--- src/rtl/traffic_phase_scheduler_pkg.sv ---
// Shared definitions for the timed intersection phase scheduler.
// Holds the phase encoding, the lamp-vector bit positions, the lamp
// patterns for each phase and a small helper used for parameter math.
package traffic_pkg;

  // Phase encoding; also driven out on the debug 'phase' port.
  typedef enum logic [2:0] {
    A_GREEN  = 3'd0,
    A_YELLOW = 3'd1,
    ALLRED_A = 3'd2,
    B_GREEN  = 3'd3,
    B_YELLOW = 3'd4,
    ALLRED_B = 3'd5,
    PED_WALK = 3'd6
  } phase_e;

  // Which street held the most recent green; picks the green after a walk.
  typedef enum logic {
    SIDE_A = 1'b0,
    SIDE_B = 1'b1
  } side_e;

  // Bit positions in the lamp vector.
  localparam int A_RED = 5;
  localparam int A_YEL = 4;
  localparam int A_GRN = 3;
  localparam int B_RED = 2;
  localparam int B_YEL = 1;
  localparam int B_GRN = 0;

  // Lamp patterns {a_red, a_yel, a_grn, b_red, b_yel, b_grn}.
  localparam logic [5:0] LED_A_GREEN  = 6'b001100;
  localparam logic [5:0] LED_A_YELLOW = 6'b010100;
  localparam logic [5:0] LED_ALL_RED  = 6'b100100;
  localparam logic [5:0] LED_PED_WALK = 6'b100100;
  localparam logic [5:0] LED_B_GREEN  = 6'b100001;
  localparam logic [5:0] LED_B_YELLOW = 6'b100010;

  function automatic int max2(input int a, input int b);
    return (a > b) ? a : b;
  endfunction

  // Lamp pattern for a phase; an unknown code shows the reset pattern.
  function automatic logic [5:0] led_for(input phase_e p);
    logic [5:0] l;
    case (p)
      A_GREEN:  l = LED_A_GREEN;
      A_YELLOW: l = LED_A_YELLOW;
      ALLRED_A: l = LED_ALL_RED;
      B_GREEN:  l = LED_B_GREEN;
      B_YELLOW: l = LED_B_YELLOW;
      ALLRED_B: l = LED_ALL_RED;
      PED_WALK: l = LED_PED_WALK;
      default:  l = LED_A_GREEN;
    endcase
    return l;
  endfunction

endpackage

--- src/rtl/traffic_phase_scheduler_tick_prescaler.sv ---
// Free-running timing-tick generator.
// Ports: clk (rising edge), reset (async, active low), tick (high for one
// cycle out of every TICK_DIV; first tick in cycle TICK_DIV after release).
module tick_prescaler #(
  parameter int TICK_DIV = 4
) (
  input  logic clk,
  input  logic reset,
  output logic tick
);

  localparam int PW = (TICK_DIV > 1) ? $clog2(TICK_DIV) : 1;

  logic [PW-1:0] cnt_q, cnt_d;
  logic          tick_q, tick_d;

  // Next count and next tick; tick is registered from the next count so it
  // coincides with the cycle in which the count sits at TICK_DIV-1.
  always_comb begin
    if (cnt_q == PW'(TICK_DIV - 1)) begin
      cnt_d = {PW{1'b0}};
    end else begin
      cnt_d = cnt_q + PW'(1);
    end
    tick_d = (cnt_d == PW'(TICK_DIV - 1));
  end

  // Counter and tick registers.
  always_ff @(posedge clk or negedge reset) begin
    if (!reset) begin
      cnt_q  <= {PW{1'b0}};
      tick_q <= 1'b0;
    end else begin
      cnt_q  <= cnt_d;
      tick_q <= tick_d;
    end
  end

  assign tick = tick_q;

endmodule

--- src/rtl/traffic_phase_scheduler.sv ---
// Timed phase scheduler for a two-street intersection with a pedestrian
// crossing. Enforces minimum/maximum green, yellow and all-red clearance,
// and serves a latched pedestrian request with a walk phase.
// Ports: clk, reset (async, active low), sa/sb (car sensors, level),
// ped_req (button, one-cycle pulse is enough), led (6-bit lamp vector),
// phase (current phase code), ped_walk (walk lamp).
module traffic_phase_scheduler
  import traffic_pkg::*;
#(
  parameter int TICK_DIV  = 4,
  parameter int MIN_GREEN = 3,
  parameter int MAX_GREEN = 8,
  parameter int YELLOW    = 2,
  parameter int ALL_RED   = 1,
  parameter int PED       = 4
) (
  input  logic       clk,
  input  logic       reset,
  input  logic       sa,
  input  logic       sb,
  input  logic       ped_req,
  output logic [5:0] led,
  output logic [2:0] phase,
  output logic       ped_walk
);

  // The phase timer never needs to count past the longest duration.
  localparam int SAT = max2(max2(MAX_GREEN, PED), max2(YELLOW, ALL_RED));
  localparam int EW  = $clog2(SAT + 1);

  logic          tick;
  phase_e        state_q, state_d;
  side_e         last_side_q, last_side_d;
  logic [EW-1:0] elapsed_q, elapsed_d, elapsed_next;
  logic          ped_pending_q, ped_pending_d;
  logic [5:0]    led_q, led_d;
  logic [2:0]    phase_q, phase_d;
  logic          ped_walk_q, ped_walk_d;
  logic          min_ok, max_ok;

  tick_prescaler #(.TICK_DIV(TICK_DIV)) u_prescaler (
    .clk   (clk),
    .reset (reset),
    .tick  (tick)
  );

  // Saturating phase-timer increment and the green hold limits.
  always_comb begin
    if (elapsed_q == EW'(SAT)) begin
      elapsed_next = elapsed_q;
    end else begin
      elapsed_next = elapsed_q + EW'(1);
    end
    min_ok = (elapsed_next >= EW'(MIN_GREEN));
    max_ok = (elapsed_next >= EW'(MAX_GREEN));
  end

  // Next phase and side memory; all timed moves happen on a tick, while an
  // unknown state code falls back to A_GREEN at once.
  always_comb begin
    state_d     = state_q;
    last_side_d = last_side_q;
    case (state_q)
      A_GREEN: begin
        // A keeps green while it still has cars, up to MAX_GREEN.
        if (tick && min_ok && (sb || ped_pending_q) && (!sa || max_ok)) begin
          state_d = A_YELLOW;
        end else begin
          state_d = A_GREEN;
        end
      end
      A_YELLOW: begin
        if (tick && (elapsed_next == EW'(YELLOW))) begin
          state_d = ALLRED_A;
        end else begin
          state_d = A_YELLOW;
        end
      end
      ALLRED_A: begin
        if (tick && (elapsed_next == EW'(ALL_RED))) begin
          state_d     = ped_pending_q ? PED_WALK : B_GREEN;
          last_side_d = SIDE_A;
        end else begin
          state_d = ALLRED_A;
        end
      end
      B_GREEN: begin
        if (tick && min_ok && (sa || ped_pending_q) && (!sb || max_ok)) begin
          state_d = B_YELLOW;
        end else begin
          state_d = B_GREEN;
        end
      end
      B_YELLOW: begin
        if (tick && (elapsed_next == EW'(YELLOW))) begin
          state_d = ALLRED_B;
        end else begin
          state_d = B_YELLOW;
        end
      end
      ALLRED_B: begin
        if (tick && (elapsed_next == EW'(ALL_RED))) begin
          state_d     = ped_pending_q ? PED_WALK : A_GREEN;
          last_side_d = SIDE_B;
        end else begin
          state_d = ALLRED_B;
        end
      end
      PED_WALK: begin
        // Hand green to the street that did not have it before the walk.
        if (tick && (elapsed_next == EW'(PED))) begin
          state_d = (last_side_q == SIDE_A) ? B_GREEN : A_GREEN;
        end else begin
          state_d = PED_WALK;
        end
      end
      default: begin
        state_d = A_GREEN;
      end
    endcase
  end

  // Phase timer, pedestrian latch and the output decode of the next phase.
  always_comb begin
    if (state_d != state_q) begin
      elapsed_d = {EW{1'b0}};
    end else if (tick) begin
      elapsed_d = elapsed_next;
    end else begin
      elapsed_d = elapsed_q;
    end

    // Entering the walk clears the latch even if the button is pressed now.
    if ((state_d == PED_WALK) && (state_q != PED_WALK)) begin
      ped_pending_d = 1'b0;
    end else if (ped_req && (state_q != PED_WALK)) begin
      ped_pending_d = 1'b1;
    end else begin
      ped_pending_d = ped_pending_q;
    end

    // Outputs are registered from the next phase so they track the phase
    // register with no added latency.
    led_d      = led_for(state_d);
    phase_d    = state_d;
    ped_walk_d = (state_d == PED_WALK);
  end

  // State, timer, latch and output registers.
  always_ff @(posedge clk or negedge reset) begin
    if (!reset) begin
      state_q       <= A_GREEN;
      last_side_q   <= SIDE_A;
      elapsed_q     <= {EW{1'b0}};
      ped_pending_q <= 1'b0;
      led_q         <= LED_A_GREEN;
      phase_q       <= A_GREEN;
      ped_walk_q    <= 1'b0;
    end else begin
      state_q       <= state_d;
      last_side_q   <= last_side_d;
      elapsed_q     <= elapsed_d;
      ped_pending_q <= ped_pending_d;
      led_q         <= led_d;
      phase_q       <= phase_d;
      ped_walk_q    <= ped_walk_d;
    end
  end

  assign led      = led_q;
  assign phase    = phase_q;
  assign ped_walk = ped_walk_q;

endmodule
--- config.mk ---
export PLATFORM = asap7
export DESIGN_NAME = traffic_phase_scheduler
export DESIGN_NICKNAME = d
export VERILOG_FILES = /design/src/rtl/traffic_phase_scheduler_pkg.sv /design/src/rtl/traffic_phase_scheduler_tick_prescaler.sv /design/src/rtl/traffic_phase_scheduler.sv
export SDC_FILE = /design/constraint.sdc
export NUM_CORES = 1
export LEC_CHECK = 0
export ABC_AREA = 1
export BUFFER_PORTS_ARGS = -buffer_cell BUFx2_ASAP7_75t_R
export CAP_MARGIN = 10
export CORE_ASPECT_RATIO = 1.2
export CORE_MARGIN = 0.5
export CORE_UTILIZATION = 53
export CORNER = TC
export CTS_CLUSTER_SIZE = 14
export DETAILED_ROUTE_END_ITERATION = 16
export PLACE_DENSITY = 0.77
export SLEW_MARGIN = 20
export SYNTH_ARGS = -nofsm -noshare
export SYNTH_HDL_FRONTEND = slang
export SYNTH_HIERARCHICAL = 1
export SYNTH_MINIMUM_KEEP_SIZE = 0
export SYNTH_SLANG_ARGS = --single-unit
--- constraint.sdc ---
# times in ps, capacitances in fF
create_clock -name clk -period 280 [get_ports clk]
set_input_delay 14 -clock clk [delete_from_list [all_inputs] [get_ports clk]]
set_output_delay 14 -clock clk [all_outputs]
set_load 5 [all_outputs]
* Word-level counts from Yosys, hierarchy flattened
Cells that the tools add are included.
** Cells by class
- Add/subtract/negate cells :: 2
- Order comparisons :: 2
- Equality and inequality tests :: 22
- Muxes and demuxes :: 21
- Reduce and logical (&&, ||, !) cells :: 22
** Operators with widths (count)
- case mux 6 bit (4 select lines) :: 1
- case mux 3 bit (7 select lines) :: 1
- == test 3 bit (second input constant) :: 6
- two-way mux 3 bit :: 6
- == test 3 x 2 -> 1 bit (second input constant) :: 4
- two-way mux 4 bit :: 3
- logical AND 1 bit :: 10
- == test 3 x 1 -> 1 bit (second input constant) :: 2
- two-way mux 1 bit :: 6
- two-way mux 2 bit :: 3
- nonzero test 2 bit :: 3
- adder 4 x 1 -> 4 bit (second input constant) :: 1
- == test 2 bit (second input constant) :: 2
- == test 4 x 1 -> 1 bit (second input constant) :: 1
- == test 4 x 2 -> 1 bit (second input constant) :: 1
- == test 4 x 3 -> 1 bit (second input constant) :: 1
- == test 4 bit (second input constant) :: 1
- greater-or-equal comparator 4 x 2 -> 1 bit (second input constant) :: 1
- greater-or-equal comparator 4 bit (second input constant) :: 1
- logical OR 1 bit :: 4
- inequality test 2 bit (second input constant) :: 2
- logical NOT 3 bit :: 1
- inequality test 3 bit :: 1
- inequality test 3 bit (second input constant) :: 1
- other kinds (5) :: 6
** Storage, ports and cells
- Bits in registers :: 19
- Output and inout port bits :: 10
- Word-level logic and storage cells :: 77

* Logic depth before layout (Yosys ltp)
Gate-level depths: netlist (run 1).
- Depth after elaboration :: 11
- Mapped depth :: 13
- Depth with buffers taken out :: 11

* By module
Netlist (run 1), hierarchy kept.
** By module, submodules not included
- traffic_phase_scheduler :: times used 1, cells each 138, area each 18.079 um2, seq. area each 6.065 um2
- tick_prescaler :: times used 1, cells each 8, area each 1.531 um2, seq. area each 1.137 um2

* Least setup slack after synthesis (run 1)
Ideal clock, no wire load.
- Kind :: reg-to-reg
- From :: register elapsed_q[1]
- To :: register led_q[2] (netlist: led[2])
- Arrival :: 302.1 ps
- Required time :: 258.5 ps
- Path slack :: -43.6 ps
- Cell stages (with the launch flop) :: 13
- Cell sequence :: DFFASRHQNx1 -> BUFx6f -> NOR2x2 -> NAND2x2 -> XOR2x1 -> AOI21x1 -> NAND2x2 -> OAI21x1 -> OAI22x1 -> INVx4 -> AO21x1 -> BUFx6f -> NAND2x2
** Between the ends
- Longest elaborated chain between the ends :: 11
- Elaborated cells on any way between the ends :: 34
- Classes of those cells :: 1 x add/sub; 2 x order compare; 10 x eq/ne; 10 x mux; 11 x reduce/logical
** Ends and longest elaborated chain
- from (decl) :: line traffic_phase_scheduler.sv:34 : logic [EW-1:0] elapsed_q, elapsed_d, elapsed_next;
- from (signal assigned) :: line traffic_phase_scheduler.sv:154 : elapsed_q <= {EW{1'b0}};
- from (signal assigned) :: line traffic_phase_scheduler.sv:162 : elapsed_q <= elapsed_d;
- adder 4 x 1 -> 4 bit or == test 4 bit (tied branches) :: line traffic_phase_scheduler.sv:52, traffic_phase_scheduler.sv:49
- two-way mux 4 bit * :: line traffic_phase_scheduler.sv:49 : if (elapsed_q == EW'(SAT)) begin
- greater-or-equal comparator 4 x 2 -> 1 bit :: line traffic_phase_scheduler.sv:54 : min_ok = (elapsed_next >= EW'(MIN_GREEN));
- logical AND 1 bit (3 in a row) :: line traffic_phase_scheduler.sv:88 : if (tick && min_ok && (sa || ped_pending_q) && (!sb || max_ok)) begin
- two-way mux 3 bit :: line traffic_phase_scheduler.sv:88
- case mux 3 bit (7 select lines) * :: line traffic_phase_scheduler.sv:63 : case (state_q)
- net phase_d[2] :: line traffic_phase_scheduler.sv:37 : logic [2:0] phase_q, phase_d;
- == test 3 bit or == test 3 x 2 -> 1 bit (tied branches) :: line traffic_phase_scheduler_pkg.sv:46 : case (p)
- OR reduction 3 bit (no source line)
- case mux 6 bit (4 select lines) * :: line traffic_phase_scheduler_pkg.sv:46
- net led_d[2] :: line traffic_phase_scheduler.sv:36 : logic [5:0] led_q, led_d;
- to (signal assigned) :: line traffic_phase_scheduler.sv:164 : led_q <= led_d;
- to (decl) :: line traffic_phase_scheduler.sv:36
The timed path passes the listed nets; every way through them passes the cells marked *.
A chain may end at the register's enable or synchronous reset.

* Final worst setup path (run 1)
- From :: register elapsed_q[2]
- To :: register elapsed_q[1]
** Between the ends
- Longest elaborated chain between the ends :: 10
- Elaborated cells on any way between the ends :: 30
- Classes of those cells :: 1 x add/sub; 2 x order compare; 5 x eq/ne; 11 x mux; 11 x reduce/logical
** Ends and longest elaborated chain
- adder 4 x 1 -> 4 bit or == test 4 bit (tied branches) :: line traffic_phase_scheduler.sv:52, traffic_phase_scheduler.sv:49
- two-way mux 4 bit * :: line traffic_phase_scheduler.sv:49
- greater-or-equal comparator 4 x 2 -> 1 bit :: line traffic_phase_scheduler.sv:54
- logical AND 1 bit :: line traffic_phase_scheduler.sv:66, traffic_phase_scheduler.sv:88
- logical AND 1 bit, on equally long branches (2 in a row) :: line traffic_phase_scheduler.sv:88, traffic_phase_scheduler.sv:66
- two-way mux 3 bit or two-way mux 1 bit (tied branches) :: line traffic_phase_scheduler.sv:88, traffic_phase_scheduler.sv:66
- case mux 3 bit (7 select lines) :: line traffic_phase_scheduler.sv:63
- inequality test 3 bit :: line traffic_phase_scheduler.sv:125 : if (state_d != state_q) begin
- two-way mux 4 bit or nonzero test 2 bit (tied branches)
Mark *: on every way between the ends. The rest lies on a longest branch, timed or not. The select of a mux whose other input is x is not followed.

==> results.md, run 1 <==
- Outcome: finished with violations
- Failing checks: negative setup slack
- Headroom to the max-slew limit: 73.52%
- Die area: 50.20 µm²
- Hold path endpoint: ped_pending_q
- Max-cap viol count: 0
- Congestion Overflow GR: 0
- Part of the Yosys area used for sequential elements: 36.73%
- H-Tree Depth: 1
- Max-slew violation count: 0
- Count of final setup violators: 14
- Sum of M3 wire segment lengths after detailed routing: 215 µm
- DR iter-0 viols: 36
- Design Power: 0.4836 mW
- Die Width: 6.552 µm
- Final net count: 230
- Residual antenna-violating net count after detailed routing: 0
- Max VDD drop: 0.009715 V
- RR Startpoint: elapsed_q[2]
- Average via count per standard cell: 5.169
- Main combinational cell family by area after synthesis: simple AND/OR/NAND/NOR gates
- Share of the cycle needed by the critical path after routing: 114.5%
- Library cells used by synthesis: 32
- Summed negative setup slack over all endpoints: -420.9 ps
- Detailed placement HPWL: 286 µm
- Global placement routability congestion: 0.4917
- Crit path max fanout: 4
- Post-synthesis share of cell area spent on xor and xnor gates: 3.420%
- Share of synthesized registers carrying an async set or reset: 100.0%
- Effective utilization at floorplan: 54.94%
- Setup repair after global routing missed its margin: yes
- Path type of the worst setup path: reg -> reg
- Path type of the worst min-delay path: in -> reg
- Post-route clock skew: 3.888 ps
- Slew of the pin with the lowest slew margin: 84.73 ps
- Total detailed-routing wirelength: 355 µm
- Master of the slowest instance on the critical path: DFFASRHQNx1_ASAP7_75t_R
- Final WS setup: -40.53 ps
- CTS tree: done
- Required time at the endpoint of the critical path: 322 ps
- Share of the core filled with cells: 76.06%
- Total DRC errors in the routed layout: 0
- Series of cell instances along the critical path: NOR2x2, NAND2x2, XOR2x1, BUFx3, AOI21x1, NAND2x1, AND2x2, NAND2x2, NOR3x1, OAI21x1, NOR3x1
- Antenna diode instance count: 0
- Routed wirelength normalized by instance count: 1.305 µm
- Clock buffer depth: 2
- M2 layer wirelength in the final routing: 109 µm
- Area of the mapped netlist: 19.61 µm²
- Simple logic cell fraction of the synthesized area: 33.46%
- Wire length of the first global-routing pass: 596 µm
- Main flop type after synthesis: DFFASRHQNx1_ASAP7_75t_R
- Number of global-route vias before repair: 1,434
- Sinks on Clock Net: 19
- Detailed-route via count: 1,406
- Worst R2R Setup Slack: -41 ps
- Kind of end point of the critical path: register
- Total of warnings raised by yosys: 33
- Hold Slack: 2.909 ps
- Flops & latches, synth: 19
- Inserted Clock Buffers: 3
- Clock edge transition at the registers on the reported setup and hold paths: 29 ps
- P_leak: 25.34 nW
- Later-pin clock latency in the skew report: 45 ps
- Hold Crit Start: ped_req
- Worst hold stages: 4
- Total length of routed M4 wires: 19 µm
- Vert. Die Dim: 7.662 µm
- Library cell used as clock root buffer: BUFx2_ASAP7_75t_R
- Core ar.: 35.69 µm²
- Area added between synthesis and finish: 38.44%
- Pre-Repair DR Iteration Count: 2
- Minimum clock period: 320.5 ps
- Endpoint arrival time on the critical path: 362 ps
- Nature of the critical path startpoint: register
- Fraction of final layout cells sized beyond drive strength 1: 45.09%
- Endpoint of the most critical register-to-register path: elapsed_q[1]
- Power density of the placed cells: 17,810 nW/µm²
- Maximum number of pins on one net before global-route repair: 20
- Tot GR Track Use: 9.622%
- Post-synthesis compound-gate area fraction: 14.87%
- Post-synthesis adder-cell area fraction: 0%
- Mean cell area of the mapped netlist: 0.1343 µm²
- Port Buf Inserts: 14
- Post-route design area: 27.15 µm²
- Longest individual stage delay on the worst path: 82 ps
- Ports placed on the boundary: 15
- Count of endpoints failing hold in the final timing report: 0
- Cell area after placement: 25.47 µm²
- Synth Instances: 146
- FP Rows: 24
- Number of cells on the worst reg-to-reg path: 11
- Highest achievable clock rate: 3120 MHz
-- sequential cells by signal (all words and copies together) (netlist names) --
signal,flops
elapsed_q,4
last_side_q,1
led,6
ped_pending_q,1
ped_walk,1
phase,3
u_prescaler/cnt_q,2
u_prescaler/tick,1
-- power by group --
group          total, mW  internal (mW)  switching [mW]
Sequential         0.107         0.0932          0.0134
Clock             0.0375         0.0146          0.0229
Combinational      0.340          0.145           0.194
Total              0.484          0.253           0.231
-- worst max-delay path: cells and delay by family (launching register included) --
family | cells | cell delay (ps)
XOR/XNOR | 1 | 31
AO/OA/AOI/OAI | 2 | 50
flip-flops | 1 | 82
AND/OR/NAND/NOR | 7 | 126
buffers and inverters | 1 | 25
-- how the worst max path moves through the flow --
stage	from	end	slack, ps
2_1_floorplan	elapsed_q[1]	led[2]	-42
3_3_place_gp	elapsed_q[2]	led[2]	-40
3_5_place_dp	elapsed_q[2]	led[2]	-47
4_1_cts	elapsed_q[2]	ped_pending_q	-39
5_1_grt	elapsed_q[2]	elapsed_q[1]	-52
6_report	elapsed_q[2]	elapsed_q[1]	-41
-- per-stage QoR --
step | setup slack, ps | instances
after CTS | -38.77 | 269
after global routing | -52.30 | 272
after floorplan | -41.66 | 163
after detailed placement | -46.54 | 256
final | -40.53 | 272
after global placement | -39.57 | 256
-- cell usage after synthesis (3+ instances only) --
cell	count	share of area, %
INVx1_ASAP7_75t_R	24	5.4
DFFASRHQNx1_ASAP7_75t_R	19	37
NAND2x1_ASAP7_75t_R	16	7.1
AOI21x1_ASAP7_75t_R	11	6.5
NOR2x1_ASAP7_75t_R	8	3.6
AND2x2_ASAP7_75t_R	6	2.7
AND3x1_ASAP7_75t_R	6	2.7
NOR3x1_ASAP7_75t_R	6	4.9
OAI21x1_ASAP7_75t_R	5	3.0
AO21x1_ASAP7_75t_R	4	1.8
INVx2_ASAP7_75t_R	4	1.2
NAND2x2_ASAP7_75t_R	4	3.0
NOR2x2_ASAP7_75t_R	4	3.0
INVx3_ASAP7_75t_R	3	1.1
NAND3x1_ASAP7_75t_R	3	2.5
-- layout make-up --
| cell class | count | area, µm² |
|---|---|---|
| multi-input combinational | 88 | 10.51 |
| fill | 179 | 8.544 |
| sequential | 19 | 7.203 |
| timing repair buffer | 62 | 5.293 |
| inverter | 32 | 1.618 |
| tap | 48 | 1.400 |
| tie | 19 | 0.8311 |
| clock buffer | 4 | 0.2916 |
-- placed cells by master (no fill, tap or decap), types with 4 or more instances in the layout --
| cell type | instances |
|---|---|
| NAND2x2_ASAP7_75t_R | 5 |
| NOR3x1_ASAP7_75t_R | 6 |
| AOI21x1_ASAP7_75t_R | 11 |
| INVx1_ASAP7_75t_R | 22 |
| BUFx2_ASAP7_75t_R | 21 |
| AND2x2_ASAP7_75t_R | 4 |
| NAND2x1_ASAP7_75t_R | 15 |
| INVx2_ASAP7_75t_R | 6 |
| BUFx3_ASAP7_75t_R | 43 |
| NOR2x2_ASAP7_75t_R | 4 |
| NOR2x1_ASAP7_75t_R | 8 |
| OAI21x1_ASAP7_75t_R | 5 |
| AND3x1_ASAP7_75t_R | 6 |
| TIEHIx1_ASAP7_75t_R | 19 |
| DFFASRHQNx1_ASAP7_75t_R | 19 |
-- what timing repair did --
item	CTS	global route
pin swaps	12	14
setup endpoints to repair	14	15
hold buffers	3	0
gates resized for setup	4	2
hold endpoints to repair	20	0
setup buffers	6	4
-- logic make-up after synthesis --
kind of cell / count (synthesis)
other cells: 2
xor+xnor: 4
simple gates: 59
flops: 19
buf+inv: 37
compound gates: 25
-- per-layer routing --
layer	vias to the layer above	share of wire (%)	global-route usage [%]
M1	584	-	-
M2	757	31	18.28
M3	51	61	22.78
M4	14	5.4	1.446
M5	0	2.8	3.229
M6	0	0	0
M7	-	0	0
No activity file was read; power rests on OpenSTA's default activity.
==> run 2: changes to the inputs <==
Settings changed: SKIP_CTS_REPAIR_TIMING set to 1.
==> results.md, run 2 (same netlist as run 1, synthesis figures left out) <==
- Outcome: finished with violations
- Failing checks: negative setup slack
- P_leak: 24.55 nW
- H-Tree Depth: 1
- Core ar.: 35.69 µm²
- FP Rows: 24
- Fillers: 180
- Minimum clock period: 322.1 ps
- Headroom to the max-slew limit: 77.60%
- Antenna diode instance count: 0
- Die area: 50.20 µm²
- Detailed placement HPWL: 286 µm
- Pre-Repair DR Iteration Count: 2
- Total DRC errors in the routed layout: 0
- Die Width: 6.552 µm
- Fraction of final layout cells sized beyond drive strength 1: 44.39%
- Crit path max fanout: 5
- Fin cells: 271
- Sinks on Clock Net: 19
- Category of cells accounting for the largest share of critical-path delay: simple AND/OR/NAND/NOR gates
- Series of cell instances along the critical path: NOR2x2, NAND2x2, XOR2x1, BUFx3, AOI21x1, NAND2x1, AND2x2, NAND2x2, NOR3x1, OAI21x1, NOR3x1
- Ports placed on the boundary: 15
- Pre-CTS setup slack: -46.54 ps
- Post-route clock skew: 4.083 ps
- Max VDD drop: 0.009505 V
- Later-pin clock latency in the skew report: 45 ps
- CTS tree: done
- Clock buffer depth: 2
- Design Power: 0.4735 mW
- Final WS setup: -42.11 ps
- Port Buf Inserts: 14
- Count of endpoints failing hold in the final timing report: 0
- Congestion Overflow GR: 0
- Commonest non-fill, non-tap cells in the layout: BUFx3_ASAP7_75t_R, INVx1_ASAP7_75t_R, BUFx2_ASAP7_75t_R, DFFASRHQNx1_ASAP7_75t_R, TIEHIx1_ASAP7_75t_R
- Slew of the pin with the lowest slew margin: 71.68 ps
- Wire length of the first global-routing pass: 563 µm
- Longest individual stage delay on the worst path: 81 ps
- Required time at the endpoint of the critical path: 309 ps
- Total detailed-routing wirelength: 342 µm
- Path type of the worst setup path: reg -> reg
- Setup repair after global routing missed its margin: yes
- Maximum number of pins on one net before global-route repair: 20
- DR iter-0 viols: 21
- Endpoint arrival time on the critical path: 351 ps
- Master of the slowest instance on the critical path: DFFASRHQNx1_ASAP7_75t_R
- Endpoint of the most critical register-to-register path: elapsed_q[1]
- Number of global-route vias before repair: 1,372
- Library cell used as clock root buffer: BUFx2_ASAP7_75t_R
- Vert. Die Dim: 7.662 µm
- Effective utilization at floorplan: 54.94%
- Most common cell after layout, fill and taps aside: BUFx3_ASAP7_75t_R
- Global placement routability congestion: 0.4917
- Final net count: 229
- Area added between synthesis and finish: 36.58%
- Detailed-route via count: 1,399
- Number of cells on the worst reg-to-reg path: 11
- Path type of the worst min-delay path: in -> async
- Routed wirelength normalized by instance count: 1.262 µm
- Max-slew violation count: 0
- Hold Slack: 1.935 ps
- RR Startpoint: elapsed_q[2]
- Clock edge transition at the registers on the reported setup and hold paths: 30 ps
- Residual antenna-violating net count after detailed routing: 0
- Number of buffers and inverters on the critical path: 1
- Tot GR Track Use: 9.084%
- Placed Cells: 256
- Highest achievable clock rate: 3104 MHz
- Average via count per standard cell: 5.162
- Share of the cycle needed by the critical path after routing: 115.0%
- Inserted Clock Buffers: 3
- Kind of end point of the critical path: register
- Max-cap viol count: 0
- Count of final setup violators: 15
- Nature of the critical path startpoint: register
- Worst R2R Setup Slack: -42 ps
- Power density of the placed cells: 17,680 nW/µm²
- Largest register FFs: 6
-- run 2: per-layer routing --
layer / vias to the layer above / wire length [µm] / global-route usage (%)
M7: - / 0 / 0
M3: 40 / 209 / 21.51
M1: 582 / - / -
M2: 763 / 106 / 17.00
M5: 0 / 10 / 3.229
M4: 14 / 16 / 1.446
M6: 0 / 0 / 0
-- run 2: worst reg2reg max path: cells and delay by family, from the launching register on --
| kind | cells | stage delay [ps] |
|---|---|---|
| AND/OR/NAND/NOR | 7 | 129 |
| buffers and inverters | 1 | 25 |
| AO/OA/AOI/OAI | 2 | 39 |
| XOR/XNOR | 1 | 33 |
| flip-flops | 1 | 81 |
-- run 2: how the worst max path moves through the flow --
stage | endpoint | slack [ps] | cells after the start | from
after floorplan | led[2] | -42 | 12 | elapsed_q[1]
after global placement | led[2] | -40 | 11 | elapsed_q[2]
after detailed placement | led[2] | -47 | 11 | elapsed_q[2]
after CTS | led[2] | -49 | 11 | elapsed_q[2]
after global routing | ped_pending_q | -54 | 10 | elapsed_q[2]
final | elapsed_q[1] | -42 | 11 | elapsed_q[2]
-- run 2: cell type report --
class	instances	area, µm²	area share (%)
timing repair buffer	61	5.059	18.89
tie	19	0.8311	3.103
tap	48	1.400	5.226
multi-input combinational	88	10.40	38.81
inverter	32	1.604	5.988
sequential	19	7.203	26.89
clock buffer	4	0.2916	1.089
-- run 2: power by group --
group,switching (mW),internal [mW],total [mW]
combinational,0.193,0.137,0.329
clock,0.0228,0.0146,0.0374
sequential,0.0135,0.0932,0.107
total,0.229,0.245,0.473
-- run 2: per-stage QoR --
stage | util [%] | cell area (µm²) | TNS, ps
floorplan | - | 20.48 | -275.6
global placement | 71.36 | 25.47 | -364.0
detailed placement | 71.36 | 25.47 | -440.7
CTS | 72.18 | 25.76 | -462.7
global route | 75.04 | 26.78 | -625.7
finish | 75.04 | 26.78 | -451.2
